<file path="src/rtl/wb_mem_arbiter_2m_if.sv">
// Wishbone B4 point-to-point bundle. The master modport drives the request;
// the slave modport returns read data and the response.
interface wb_mem_arbiter_2m_if #(
   parameter int AW = 32,
   parameter int DW = 32
);
   logic [AW-1:0]   adr;
   logic [DW-1:0]   dat_w;
   logic [DW-1:0]   dat_r;
   logic [DW/8-1:0] sel;
   logic            we;
   logic            cyc;
   logic            stb;
   logic [2:0]      cti;
   logic [1:0]      bte;
   logic            ack;
   logic            err;
   logic            rty;

   modport master (output adr, dat_w, sel, we, cyc, stb, cti, bte,
                   input  dat_r, ack, err, rty);
   modport slave  (input  adr, dat_w, sel, we, cyc, stb, cti, bte,
                   output dat_r, ack, err, rty);
endinterface

</file>
<file path="src/rtl/wb_mem_arbiter_2m.sv">
// Two-master Wishbone arbiter: round-robin grant held for a whole CYC, with a
// per-beat ack watchdog that converts a hung slave into ERR to the granted master.
module wb_mem_arbiter_2m #(
   parameter int AW      = 32,
   parameter int DW      = 32,
   parameter int TIMEOUT = 256
)(
   input  logic                 wb_clk_i,
   input  logic                 wb_rst_n,
   wb_mem_arbiter_2m_if.slave   m0,
   wb_mem_arbiter_2m_if.slave   m1,
   wb_mem_arbiter_2m_if.master  s,
   output logic [1:0]           gnt_o
);
   localparam logic [1:0] IDLE = 2'd0;
   localparam logic [1:0] G0   = 2'd1;
   localparam logic [1:0] G1   = 2'd2;

   logic [1:0] state, nxt;
   logic       last;      // 0: M0 held the bus most recently, 1: M1
   logic       g0, g1;
   logic       gstb, resp, abort;
   logic       err, ack, rty;

   assign g0    = (state == G0);
   assign g1    = (state == G1);
   assign gnt_o = {g1, g0};

   always_comb begin
      nxt = state;
      case (state)
         G0: if (!m0.cyc) nxt = m1.cyc ? G1 : IDLE;
         G1: if (!m1.cyc) nxt = m0.cyc ? G0 : IDLE;
         default: begin
            if (m0.cyc && m1.cyc) nxt = last ? G0 : G1;
            else if (m0.cyc)      nxt = G0;
            else if (m1.cyc)      nxt = G1;
            else                  nxt = IDLE;
         end
      endcase
   end

   always_ff @(posedge wb_clk_i or negedge wb_rst_n) begin
      if (!wb_rst_n) begin
         state <= IDLE;
         last  <= 1'b1;
      end else begin
         state <= nxt;
         if (nxt == G0)      last <= 1'b0;
         else if (nxt == G1) last <= 1'b1;
      end
   end

   assign s.adr   = g0 ? m0.adr   : g1 ? m1.adr   : {AW{1'b0}};
   assign s.dat_w = g0 ? m0.dat_w : g1 ? m1.dat_w : {DW{1'b0}};
   assign s.sel   = g0 ? m0.sel   : g1 ? m1.sel   : {(DW/8){1'b0}};
   assign s.we    = (g0 & m0.we)  | (g1 & m1.we);
   assign s.cyc   = (g0 & m0.cyc) | (g1 & m1.cyc);
   assign s.cti   = g0 ? m0.cti   : g1 ? m1.cti   : 3'b000;
   assign s.bte   = g0 ? m0.bte   : g1 ? m1.bte   : 2'b00;
   assign s.stb   = gstb & !abort;

   assign gstb = (g0 & m0.stb) | (g1 & m1.stb);
   assign resp = s.ack | s.err | s.rty;

   generate
      if (TIMEOUT > 0) begin : g_wdog
         localparam int WW = $clog2(TIMEOUT + 1);
         logic [WW-1:0] wdog;

         // A late ack on the expiry cycle still completes the beat normally.
         assign abort = gstb && (wdog == WW'(TIMEOUT)) && !s.ack;

         always_ff @(posedge wb_clk_i or negedge wb_rst_n) begin
            if (!wb_rst_n)                  wdog <= '0;
            else if (!gstb || resp || abort) wdog <= '0;
            else if (wdog != WW'(TIMEOUT))  wdog <= wdog + 1'b1;
         end
      end else begin : g_no_wdog
         assign abort = 1'b0;
      end
   endgenerate

   // A misbehaving slave may raise several responses at once; pass only one.
   assign err = s.err | abort;
   assign ack = s.ack & !err;
   assign rty = s.rty & !err & !s.ack;

   assign m0.dat_r = s.dat_r;
   assign m1.dat_r = s.dat_r;
   assign m0.ack   = g0 & m0.cyc & ack;
   assign m0.err   = g0 & m0.cyc & err;
   assign m0.rty   = g0 & m0.cyc & rty;
   assign m1.ack   = g1 & m1.cyc & ack;
   assign m1.err   = g1 & m1.cyc & err;
   assign m1.rty   = g1 & m1.cyc & rty;
endmodule

</file>
<file path="src/flat_wrapper.sv">
// flat-port wrapper written by rule: the top's interface ports become plain ports
module wb_mem_arbiter_2m_flat 
#(
   parameter int AW      = 32,
   parameter int DW      = 32,
   parameter int TIMEOUT = 256
)
  (wb_clk_i, wb_rst_n, gnt_o, m0_adr, m0_dat_w, m0_sel, m0_we, m0_cyc, m0_stb, m0_cti, m0_bte, m0_dat_r, m0_ack, m0_err, m0_rty, m1_adr, m1_dat_w, m1_sel, m1_we, m1_cyc, m1_stb, m1_cti, m1_bte, m1_dat_r, m1_ack, m1_err, m1_rty, s_adr, s_dat_w, s_sel, s_we, s_cyc, s_stb, s_cti, s_bte, s_dat_r, s_ack, s_err, s_rty);
  wb_mem_arbiter_2m_if #(.AW(AW), .DW(DW)) m0_i ();
  wb_mem_arbiter_2m_if #(.AW(AW), .DW(DW)) m1_i ();
  wb_mem_arbiter_2m_if #(.AW(AW), .DW(DW)) s_i ();
  input  logic wb_clk_i;
  input  logic wb_rst_n;
  output logic [1:0] gnt_o;
  input wire logic [$bits(m0_i.adr)-1:0] m0_adr;
  input wire logic [$bits(m0_i.dat_w)-1:0] m0_dat_w;
  input wire logic [$bits(m0_i.sel)-1:0] m0_sel;
  input wire logic [$bits(m0_i.we)-1:0] m0_we;
  input wire logic [$bits(m0_i.cyc)-1:0] m0_cyc;
  input wire logic [$bits(m0_i.stb)-1:0] m0_stb;
  input wire logic [$bits(m0_i.cti)-1:0] m0_cti;
  input wire logic [$bits(m0_i.bte)-1:0] m0_bte;
  output wire logic [$bits(m0_i.dat_r)-1:0] m0_dat_r;
  output wire logic [$bits(m0_i.ack)-1:0] m0_ack;
  output wire logic [$bits(m0_i.err)-1:0] m0_err;
  output wire logic [$bits(m0_i.rty)-1:0] m0_rty;
  input wire logic [$bits(m1_i.adr)-1:0] m1_adr;
  input wire logic [$bits(m1_i.dat_w)-1:0] m1_dat_w;
  input wire logic [$bits(m1_i.sel)-1:0] m1_sel;
  input wire logic [$bits(m1_i.we)-1:0] m1_we;
  input wire logic [$bits(m1_i.cyc)-1:0] m1_cyc;
  input wire logic [$bits(m1_i.stb)-1:0] m1_stb;
  input wire logic [$bits(m1_i.cti)-1:0] m1_cti;
  input wire logic [$bits(m1_i.bte)-1:0] m1_bte;
  output wire logic [$bits(m1_i.dat_r)-1:0] m1_dat_r;
  output wire logic [$bits(m1_i.ack)-1:0] m1_ack;
  output wire logic [$bits(m1_i.err)-1:0] m1_err;
  output wire logic [$bits(m1_i.rty)-1:0] m1_rty;
  output wire logic [$bits(s_i.adr)-1:0] s_adr;
  output wire logic [$bits(s_i.dat_w)-1:0] s_dat_w;
  output wire logic [$bits(s_i.sel)-1:0] s_sel;
  output wire logic [$bits(s_i.we)-1:0] s_we;
  output wire logic [$bits(s_i.cyc)-1:0] s_cyc;
  output wire logic [$bits(s_i.stb)-1:0] s_stb;
  output wire logic [$bits(s_i.cti)-1:0] s_cti;
  output wire logic [$bits(s_i.bte)-1:0] s_bte;
  input wire logic [$bits(s_i.dat_r)-1:0] s_dat_r;
  input wire logic [$bits(s_i.ack)-1:0] s_ack;
  input wire logic [$bits(s_i.err)-1:0] s_err;
  input wire logic [$bits(s_i.rty)-1:0] s_rty;
  assign m0_i.adr = m0_adr;
  assign m0_i.dat_w = m0_dat_w;
  assign m0_i.sel = m0_sel;
  assign m0_i.we = m0_we;
  assign m0_i.cyc = m0_cyc;
  assign m0_i.stb = m0_stb;
  assign m0_i.cti = m0_cti;
  assign m0_i.bte = m0_bte;
  assign m0_dat_r = m0_i.dat_r;
  assign m0_ack = m0_i.ack;
  assign m0_err = m0_i.err;
  assign m0_rty = m0_i.rty;
  assign m1_i.adr = m1_adr;
  assign m1_i.dat_w = m1_dat_w;
  assign m1_i.sel = m1_sel;
  assign m1_i.we = m1_we;
  assign m1_i.cyc = m1_cyc;
  assign m1_i.stb = m1_stb;
  assign m1_i.cti = m1_cti;
  assign m1_i.bte = m1_bte;
  assign m1_dat_r = m1_i.dat_r;
  assign m1_ack = m1_i.ack;
  assign m1_err = m1_i.err;
  assign m1_rty = m1_i.rty;
  assign s_adr = s_i.adr;
  assign s_dat_w = s_i.dat_w;
  assign s_sel = s_i.sel;
  assign s_we = s_i.we;
  assign s_cyc = s_i.cyc;
  assign s_stb = s_i.stb;
  assign s_cti = s_i.cti;
  assign s_bte = s_i.bte;
  assign s_i.dat_r = s_dat_r;
  assign s_i.ack = s_ack;
  assign s_i.err = s_err;
  assign s_i.rty = s_rty;
  wb_mem_arbiter_2m #(.AW(AW), .DW(DW), .TIMEOUT(TIMEOUT)) u_core (.wb_clk_i(wb_clk_i), .wb_rst_n(wb_rst_n), .m0(m0_i), .m1(m1_i), .s(s_i), .gnt_o(gnt_o));
endmodule
</file>
<file path="config.mk">
export PLATFORM = ihp-sg13g2
export DESIGN_NAME = wb_mem_arbiter_2m_flat
export DESIGN_NICKNAME = d
export VERILOG_FILES = /design/src/rtl/wb_mem_arbiter_2m_if.sv /design/src/rtl/wb_mem_arbiter_2m.sv /design/src/flat_wrapper.sv
export SDC_FILE = /design/constraint.sdc
export NUM_CORES = 1
export LEC_CHECK = 0
export ABC_AREA = 1
export BUFFER_PORTS_ARGS = -buffer_cell sg13g2_buf_4
export CORE_UTILIZATION = 32
export DETAILED_ROUTE_END_ITERATION = 8
export PLACE_DENSITY = 0.83
export SLEW_MARGIN = 30
export SYNTH_ARGS = -nofsm -noshare
export SYNTH_HDL_FRONTEND = slang
export SYNTH_SLANG_ARGS = --single-unit
</file>
<file path="constraint.sdc">
create_clock -name wb_clk_i -period 1.2 [get_ports wb_clk_i]
set_input_delay 0.12 -clock wb_clk_i [delete_from_list [all_inputs] [get_ports wb_clk_i]]
set_output_delay 0.12 -clock wb_clk_i [all_outputs]
set_load 0.01 [all_outputs]
</file>
# Word level (Yosys, flattened, before mapping)
# Cells that the tools add are included.
[word_totals] latchBits=0 in_bits=189 ram_bits=0 output_inout_bits=148 register_bits=12 rom_bits=0 word_cells=65 memories=0
[classes] reduce_logical=11 bitwise_logic=22 n_mux=22 mul=0 addsub=1 eq_ne=6 n_shift=0 n_div=0 order_cmp=0
[op_table] operator="$mux W32" count=4
[op_table] operator="$mux W9" count=2
[op_table] operator="$and A1 B1 Y1" count=16
[op_table] operator="$mux W2" count=8
[op_table] operator="$add A9 B1 Y9 const B" count=1
[op_table] operator="$eq A9 B9 Y1 const B" count=1
[op_table] operator="$ne A9 B9 Y1 const B" count=1
[op_table] operator="$mux W4" count=2
[op_table] operator="$mux W3" count=2
[op_table] operator="$or A1 B1 Y1" count=6
[op_table] operator="$eq A2 B1 Y1 const B" count=2
[op_table] operator="$eq A2 B2 Y1 const B" count=2
[op_table] operator="$logic_not A1 Y1" count=4
[op_table] operator="$pmux W2 S2" count=1
[op_table] operator="$reduce_bool A2 Y1" count=2
[op_table] operator="$logic_and A1 B1 Y1" count=3
[op_table] operator="$mux W1" count=3
[op_table] operator="$logic_or A1 B1 Y1" count=2

# Longest topological paths before layout
# Gate-level depths: netlist of run 1.
[logic_depth] depth_word=10 mapped_depth=7 depth_no_buf=7

# Worst setup path after synthesis of run 1
# No wires, ideal clock.
[synth_path] path_kind="register to register" from="register u_core.g_wdog.wdog[0]" to="register u_core.g_wdog.wdog[8]" stages_incl_launch_ff=8 n_path_buf=0 arrival_time_ns=0.771 slack_ns=0.308 synth_period_minus_slack_ns=0.892 t_required_ns=1.079 setup_ns=0.121 path_cell_list="dfrbpq_1 nand2_2 nor2b_2 nand3_1 nor3_2 nand2_1 nand2b_1 nor2b_1"
[synth_via] elab_chain_len=5 word_cells_on_any_way=9 classes_between="add/sub: 1; eq/ne: 2; mux: 2; reduce/logical: 4"
[synth_lines] item="start: declaration" line_no="wb_mem_arbiter_2m.sv:69" rtl="logic [WW-1:0] wdog;"
[synth_lines] item="start signal: assignment" line_no="wb_mem_arbiter_2m.sv:77" rtl="else if (wdog != WW'(TIMEOUT)) wdog <= wdog + 1'b1;"
[synth_lines] item="parallel branches: the longest is 5 deep, another holds $add A9 B1 Y9"
# Parallel ways; which one is timed is not known. The select of a mux whose other input is x is not followed.
# A chain may end at the register's enable or synchronous reset.

# Worst setup path in the final report of run 1
[layout_path] from="register u_core.state[1]" to="output port m0_ack"
[layout_via] elab_chain_len=9 word_cells_on_any_way=12 classes_between="eq/ne: 2; bitwise: 7; reduce/logical: 3"
[layout_lines] item="start: declaration" line_no="wb_mem_arbiter_2m.sv:19" rtl="logic [1:0] state, nxt;"
[layout_lines] item="start signal: assignment" line_no="wb_mem_arbiter_2m.sv:48" rtl="state <= nxt;"
[layout_lines] item="$eq A2 B1 Y1 / $eq A2 B2 Y1 (equally long branches)" line_no="wb_mem_arbiter_2m.sv:25, wb_mem_arbiter_2m.sv:26"
[layout_lines] item="$and A1 B1 Y1" line_no="wb_mem_arbiter_2m.sv:63" rtl="assign gstb = (g0 & m0.stb) | (g1 & m1.stb);"
[layout_lines] item="$or A1 B1 Y1" line_no="wb_mem_arbiter_2m.sv:63"
[layout_lines] item="$logic_and A1 B1 Y1 (2 in a row)" line_no="wb_mem_arbiter_2m.sv:72" rtl="assign abort = gstb && (wdog == WW'(TIMEOUT)) && !s.ack;"
[layout_lines] item="$or A1 B1 Y1" line_no="wb_mem_arbiter_2m.sv:85" rtl="assign err = s.err | abort;"
[layout_lines] item="$logic_not A1 Y1" line_no="wb_mem_arbiter_2m.sv:86" rtl="assign ack = s.ack & !err;"
[layout_lines] item="$and A1 B1 Y1" line_no="wb_mem_arbiter_2m.sv:86"
[layout_lines] item="$and A1 B1 Y1 (*)" line_no="wb_mem_arbiter_2m.sv:91" rtl="assign m0.ack = g0 & m0.cyc & ack;"
[layout_lines] item="end: declaration" line_no="flat_wrapper.sv:24" rtl="output wire logic [$bits(m0_i.ack)-1:0] m0_ack;"
# Every way passes the cells marked *; elsewhere a longest branch is shown, timed or not.

==> impl_results.md, run 1 <==
* Vias per inst at 4.66
* Max Used Layer: Metal4
* Crit Path Class: reg -> out
* Net Count, Synth at 573
* Number of diodes at 0
* TritonCTS clock tree: built
* Worst ir drop on vdd at 8.89 mV
* Die height at 137 µm
* Pwr Density at 248 nW/µm²
* Clock buffer count from CTS at 3
* Number of global-route vias before repair at 2761
* Max cap viols at 0
* WL/cell at 24.7 µm
* Max-slew headroom at 91.1%
* Least-Margin Pin Slew at 0.223 ns
* Crit path launch type: register
* Status: finished clean
* PortBufs at 240
* Drt pass-1 iters at 5
* Pin count of the biggest net entering global routing at 9
* Syn Inst Count at 384
* Drt drc at 0
* RSZ-0062 raised after global routing: true
* Core ar. at 10000 µm²
* Post-route ant nets at 0
* Final hold viol count at 0
* Yosys warns at 1
* Clock Latency Late Sink at 0.17 ns
* Fin. max-slew vios at 0
* Layout cell share with drive strength beyond 1 at 47.5%
* CP arrival at 1.03 ns
* Leak at 276 nW
* Crit end category: output port
* Min Clock Period, post-route at 1.15 ns
* Die X at 137 µm
* Metal3 routed WL at 6590 µm
* Final Setup Violations at 0
* Worst hold slack at 0.124 ns
* Worst-path clk slew at 0.04 ns
* Synth-to-layout area growth at 98.9%
* Avg Inst Size Synth at 8.72 µm²
* Clock Sinks at 12
* Most frequent cells in the layout: buf_4 (244), inv_1 (83), nand2_1 (80)
* FP Rows at 26
* Clk buf depth at 2
* DP HPWL at 13100 µm
* GP Congestion at 0.632
* Total negative slack at 0 ns
* Required @ worst endpoint at 1.08 ns
* Total track usage at 9.82%
* Die footprint at 18800 µm²
* Seq/Total Area, Yosys at 17.6%
* Vias post-DR at 2705
* H-Tree Depth at 1
* Tap cell count at 0
* Mapped Area at 3350 µm²
* DRT iter0 DRCs at 107
* Nets@finish at 772
* Commonest non-fill, non-tap cell in the layout: buf_4
* Layout Skew at 0.000206 ns
* Total Wirelength at 14400 µm
* Worst Hold Class: in -> reg
* Cell variety after synth at 21
* Final period util at 95.5%
* Initial Utilization at 33.5%
* Dpl cells at 572
* I/O pin count at 337
* First-pass GRT wire length at 20700 µm
* Metal2 Wirelength at 7640 µm
* Grt ovf at 0
* Root buf cell: buf_4
* Initial antenna violation count at 0
* #FFs+latches synth at 12
* CP max FO at 5
* Max Fclk at 873 MHz
* Hold_buf cts at 0
* Max-fanout violation count at 0
* Layout Cells excl Fill at 581
* Metal4 Wirelength at 123 µm
## layout make-up
type                    instances  area, µm²
clock buffers                   3       43.5
fillers                       542       3340
inverters                      85        466
multi-input cells             205       1730
flip-flops and latches         12        588
repair buffers                276       3830
## worst max-delay path, stage by stage (launching register included)
cell      delay [ns]
dfrbpq_1        0.18
inv_2           0.04
nand2_2         0.06
inv_2           0.04
a22oi_1         0.08
nand2b_2        0.12
nand3_1         0.13
nor2_1          0.09
buf_4           0.11
## power by group
group,switching [mW],internal [mW]
registers,0.00326,0.549
logic,0.363,0.564
clock network,0.0810,0.0919
total,0.447,1.20
## metal layers
layer / vias up / global-route usage (%)
Metal1: 1490 / -
Metal2: 1177 / 23.6
Metal3: 38 / 16.4
Metal4: 0 / 0.147
Metal5: - / 0
## cells by family (layout without fill, tap and decap cells)
logic type,Yosys count,count (layout),synth area share (%)
DFF,12,12,17.6
AOI/OAI and AO/OA,77,77,21.0
buffers and inverters,167,364,31.7
and+or+nand+nor,128,128,29.8
## path summary, 6_finish.rpt
| path | from | endpoint | slack (ns) | depth (start not counted) |
|---|---|---|---|---|
| worst max-delay path | u_core.state[1]$_DFF_PN0_ | m0_ack | 0.05 | 8 |
| worst min-delay path | m1_cyc | u_core.state[1]$_DFF_PN0_ | 0.12 | 3 |
| worst max register to register | u_core.g_wdog.wdog[0]$_DFF_PN0_ | u_core.g_wdog.wdog[8]$_DFF_PN0_ | 0.15 | 7 |
| worst min register to register | u_core.g_wdog.wdog[0]$_DFF_PN0_ | u_core.g_wdog.wdog[0]$_DFF_PN0_ | 0.31 | 1 |
| max in group asynchronous | wb_rst_n | u_core.g_wdog.wdog[8]$_DFF_PN0_ | 0.77 | 2 |
| min in group asynchronous | wb_rst_n | u_core.state[1]$_DFF_PN0_ | 0.14 | 1 |
## sequential cells by signal (all words and copies together) (netlist names)
register            cells
u_core.g_wdog.wdog      9
u_core.last             1
u_core.state            2
## synth_stat cells
| master | n | area [µm²] |
|---|---|---|
| nor3_1 | 8 | 72.6 |
| a21o_1 | 1 | 12.7 |
| and2_1 | 1 | 9.07 |
| nor2b_2 | 1 | 12.7 |
| nor3_2 | 1 | 16.3 |
| inv_2 | 1 | 7.26 |
| buf_1 | 82 | 595 |
| nor2_1 | 21 | 152 |
| nand2_2 | 3 | 32.7 |
| nand2b_1 | 2 | 18.1 |
| dfrbpq_1 | 12 | 588 |
| o21ai_1 | 74 | 671 |
| nand3_1 | 4 | 36.3 |
| a22oi_1 | 1 | 10.8 |
| nand2_1 | 82 | 595 |
| nor4_1 | 1 | 10.9 |
| a21oi_1 | 1 | 9.07 |
| nor2b_1 | 2 | 18.1 |
| nand4_1 | 1 | 10.9 |
| nor2_2 | 1 | 10.9 |
| inv_1 | 84 | 457 |
## timing repair
item	in CTS	in global routing
setup endpoints to repair	24	69
setup buffers	3	3
pin swaps	2	4
gates resized for setup	2	24
## per-stage QoR
| step | util [%] | power [mW] | setup slack [ns] | instance area (µm²) |
|---|---|---|---|---|
| after floorplan | - | 0.886 | 0.308 | 3350 |
| after global placement | 64.9 | 1.45 | 0.190 | 6490 |
| after detailed placement | 64.9 | 1.46 | 0.152 | 6490 |
| after CTS | 65.6 | 1.64 | 0.00546 | 6560 |
| after global routing | 66.6 | 1.74 | -0.0575 | 6660 |
| final | 66.6 | 1.65 | 0.0541 | 6660 |
Note: power is estimated with default switching activity, not from simulation.
==> run 2, diff against run 1 <==
--- a/config.mk
+++ b/config.mk
@@ -9,6 +9,7 @@
 export BUFFER_PORTS_ARGS = -buffer_cell sg13g2_buf_4
 export CORE_UTILIZATION = 32
 export DETAILED_ROUTE_END_ITERATION = 8
+export MAX_ROUTING_LAYER = Metal4
 export PLACE_DENSITY = 0.83
 export SLEW_MARGIN = 30
 export SYNTH_ARGS = -nofsm -noshare
==> run 2 against run 1 <==
Hold slack about the same. Utilization unchanged. Largest power group unchanged. Highest routed layer unchanged. Count of clock-buffer cells in the layout unchanged.
==> impl_results.md, run 2 (synthesized netlist as in run 1, its figures left out) <==
* Die height at 137 µm
* I/O pin count at 337
* Crit path launch type: register
* Max incr delay on CP at 0.18 ns
* Vias post-DR at 2708
* Total negative slack at 0 ns
* Crit end category: output port
* Clock buffer count from CTS at 3
* Logic pwr share at 56.1%
* Pin count of the biggest net entering global routing at 9
* Clock Sinks at 12
* Total power at 1.65 mW
* Status: finished clean
* Fin. max-slew vios at 0
* Worst ir drop on vdd at 8.96 mV
* Number of global-route vias before repair at 2799
* Die footprint at 18800 µm²
* Final Setup Violations at 0
* Required @ worst endpoint at 1.08 ns
* Drt pass-1 iters at 5
* Leak at 276 nW
* Post-route ant nets at 0
* Clock Latency Late Sink at 0.17 ns
* Die X at 137 µm
* Least-Margin Pin Slew at 0.220 ns
* Top cell family by delay on the critical path: simple AND/OR/NAND/NOR gates
* # fillers at 542
* Layout Skew at 0.000658 ns
* Commonest non-fill, non-tap cell in the layout: buf_4
* Critical-path cell list: inv_2, nand2_2, inv_2, a22oi_1, nand2b_2, nand3_1, nor2_1, buf_4
* CP most frequent cell: inv_2
* Final hold viol count at 0
* Max-fanout violation count at 0
* DRT iter0 DRCs at 94
* Synth-to-layout area growth at 98.9%
* Tap cell count at 0
* Max-slew headroom at 91.2%
* Drt drc at 0
* First-pass GRT wire length at 20600 µm
* Top flop regs: u_core.g_wdog.wdog: 9 flops, u_core.state: 2 flops, u_core.last: 1 flops
* WP buf/inv at 3
* RSZ-0062 raised after global routing: true
* P_int at 1.20 mW
* Clock power frac at 10.5%
* Min Clock Period, post-route at 1.15 ns
* CP arrival at 1.03 ns
* Nets@finish at 772
* FP Rows at 26
* H-Tree Depth at 1
* WL/cell at 24.8 µm
* Vias per inst at 4.66
* PortBufs at 240
* Crit Path Class: reg -> out
* Initial Utilization at 33.5%
* Initial antenna violation count at 0
* Sequential fraction of design power at 33.4%
* Switching portion of total power at 27.2%
* Worst Hold Class: in -> reg
* Total Wirelength at 14400 µm
* Slowest cell on the critical path: dfrbpq_1
* Psw at 449 µW
* Top reg by flops: u_core.g_wdog.wdog
* Grt ovf at 0
* Largest register FFs at 9
* Root buf cell: buf_4
* Layout cell share with drive strength beyond 1 at 47.5%
* TritonCTS clock tree: built
* Worst-path clk slew at 0.04 ns
* Max cap viols at 0
* Most frequent cells in the layout: buf_4 (244), inv_1 (83), nand2_1 (80)
* Max Fclk at 871 MHz
* DP HPWL at 13100 µm
* Clk buf depth at 2
* Number of diodes at 0
* CP max FO at 5
* GP Congestion at 0.802
* Final period util at 95.7%
* Total track usage at 13.7%
* Core ar. at 10000 µm²
* Pwr Density at 248 nW/µm²
-- run 2: cell counts in the layout (fill, tap and decap cells not counted) --
No cell type changed its count.
-- run 2: metrics by stage --
| step | util, % | hold slack (ns) | setup slack, ns | cell area [µm²] | std cells |
|---|---|---|---|---|---|
| 6_report | 66.6 | 0.124 | 0.0513 | 6660 | 581 |
| 3_5_place_dp | 64.9 | 0.240 | 0.152 | 6490 | 572 |
| 5_1_grt | 66.6 | 0.122 | -0.0575 | 6660 | 581 |
| 2_1_floorplan | - | 0.217 | 0.308 | 3350 | 384 |
| 4_1_cts | 65.6 | 0.118 | 0.00546 | 6560 | 578 |
| 3_3_place_gp | 64.9 | 0.240 | 0.190 | 6490 | 572 |
-- run 2: worst reg2reg max path: stages (launching register included) --
cell and delay, ns:
dfrbpq_1 0.22, nand2_2 0.08, nor2b_2 0.08, nand3_1 0.16, nor3_2 0.15, nand2_1 0.10, nand2b_1 0.05, nor2b_1 0.09
-- run 2: power by group through the flow --
stage	combinational, mW	sequential [mW]	clock [mW]
floorplan	0.327	0.558	0
global placement	0.890	0.559	0
detailed placement	0.905	0.559	0
CTS	0.912	0.552	0.179
global route	0.995	0.552	0.192
finish	0.928	0.552	0.174
-- run 2: worst paths after layout --
kind / end / startpoint / cells after the start / slack (ns)
worst max-delay path: m0_ack / u_core.state[1]$_DFF_PN0_ / 8 / 0.05
worst max register to register: u_core.g_wdog.wdog[8]$_DFF_PN0_ / u_core.g_wdog.wdog[0]$_DFF_PN0_ / 7 / 0.15
worst min-delay path: u_core.state[1]$_DFF_PN0_ / m1_cyc / 3 / 0.12
worst min register to register: u_core.g_wdog.wdog[0]$_DFF_PN0_ / u_core.g_wdog.wdog[0]$_DFF_PN0_ / 1 / 0.30
min in group asynchronous: u_core.state[1]$_DFF_PN0_ / wb_rst_n / 1 / 0.14
max in group asynchronous: u_core.g_wdog.wdog[8]$_DFF_PN0_ / wb_rst_n / 2 / 0.78
-- run 2: routing by layer --
metal / vias up / GRT usage, % / wire length (µm)
Metal1: 1490 / - / -
Metal2: 1185 / 23.6 / 7690
Metal3: 33 / 16.4 / 6610
Metal4: 0 / 0.147 / 102
Metal5: - / - / 0
-- run 2: cell type report --
cell class	count	area [µm²]	share of cell area, %
inverters	85	466	7.00
repair buffers	276	3830	57.5
flip-flops and latches	12	588	8.83
multi-input cells	205	1730	26.0
clock buffers	3	43.5	0.654
-- run 2: timing repair --
| action | in CTS | in global routing |
|---|---|---|
| hold buffers | 0 | 0 |
| pin swaps | 2 | 4 |
| setup endpoints to repair | 24 | 67 |
| setup buffers | 3 | 3 |
| gates resized for setup | 2 | 24 |
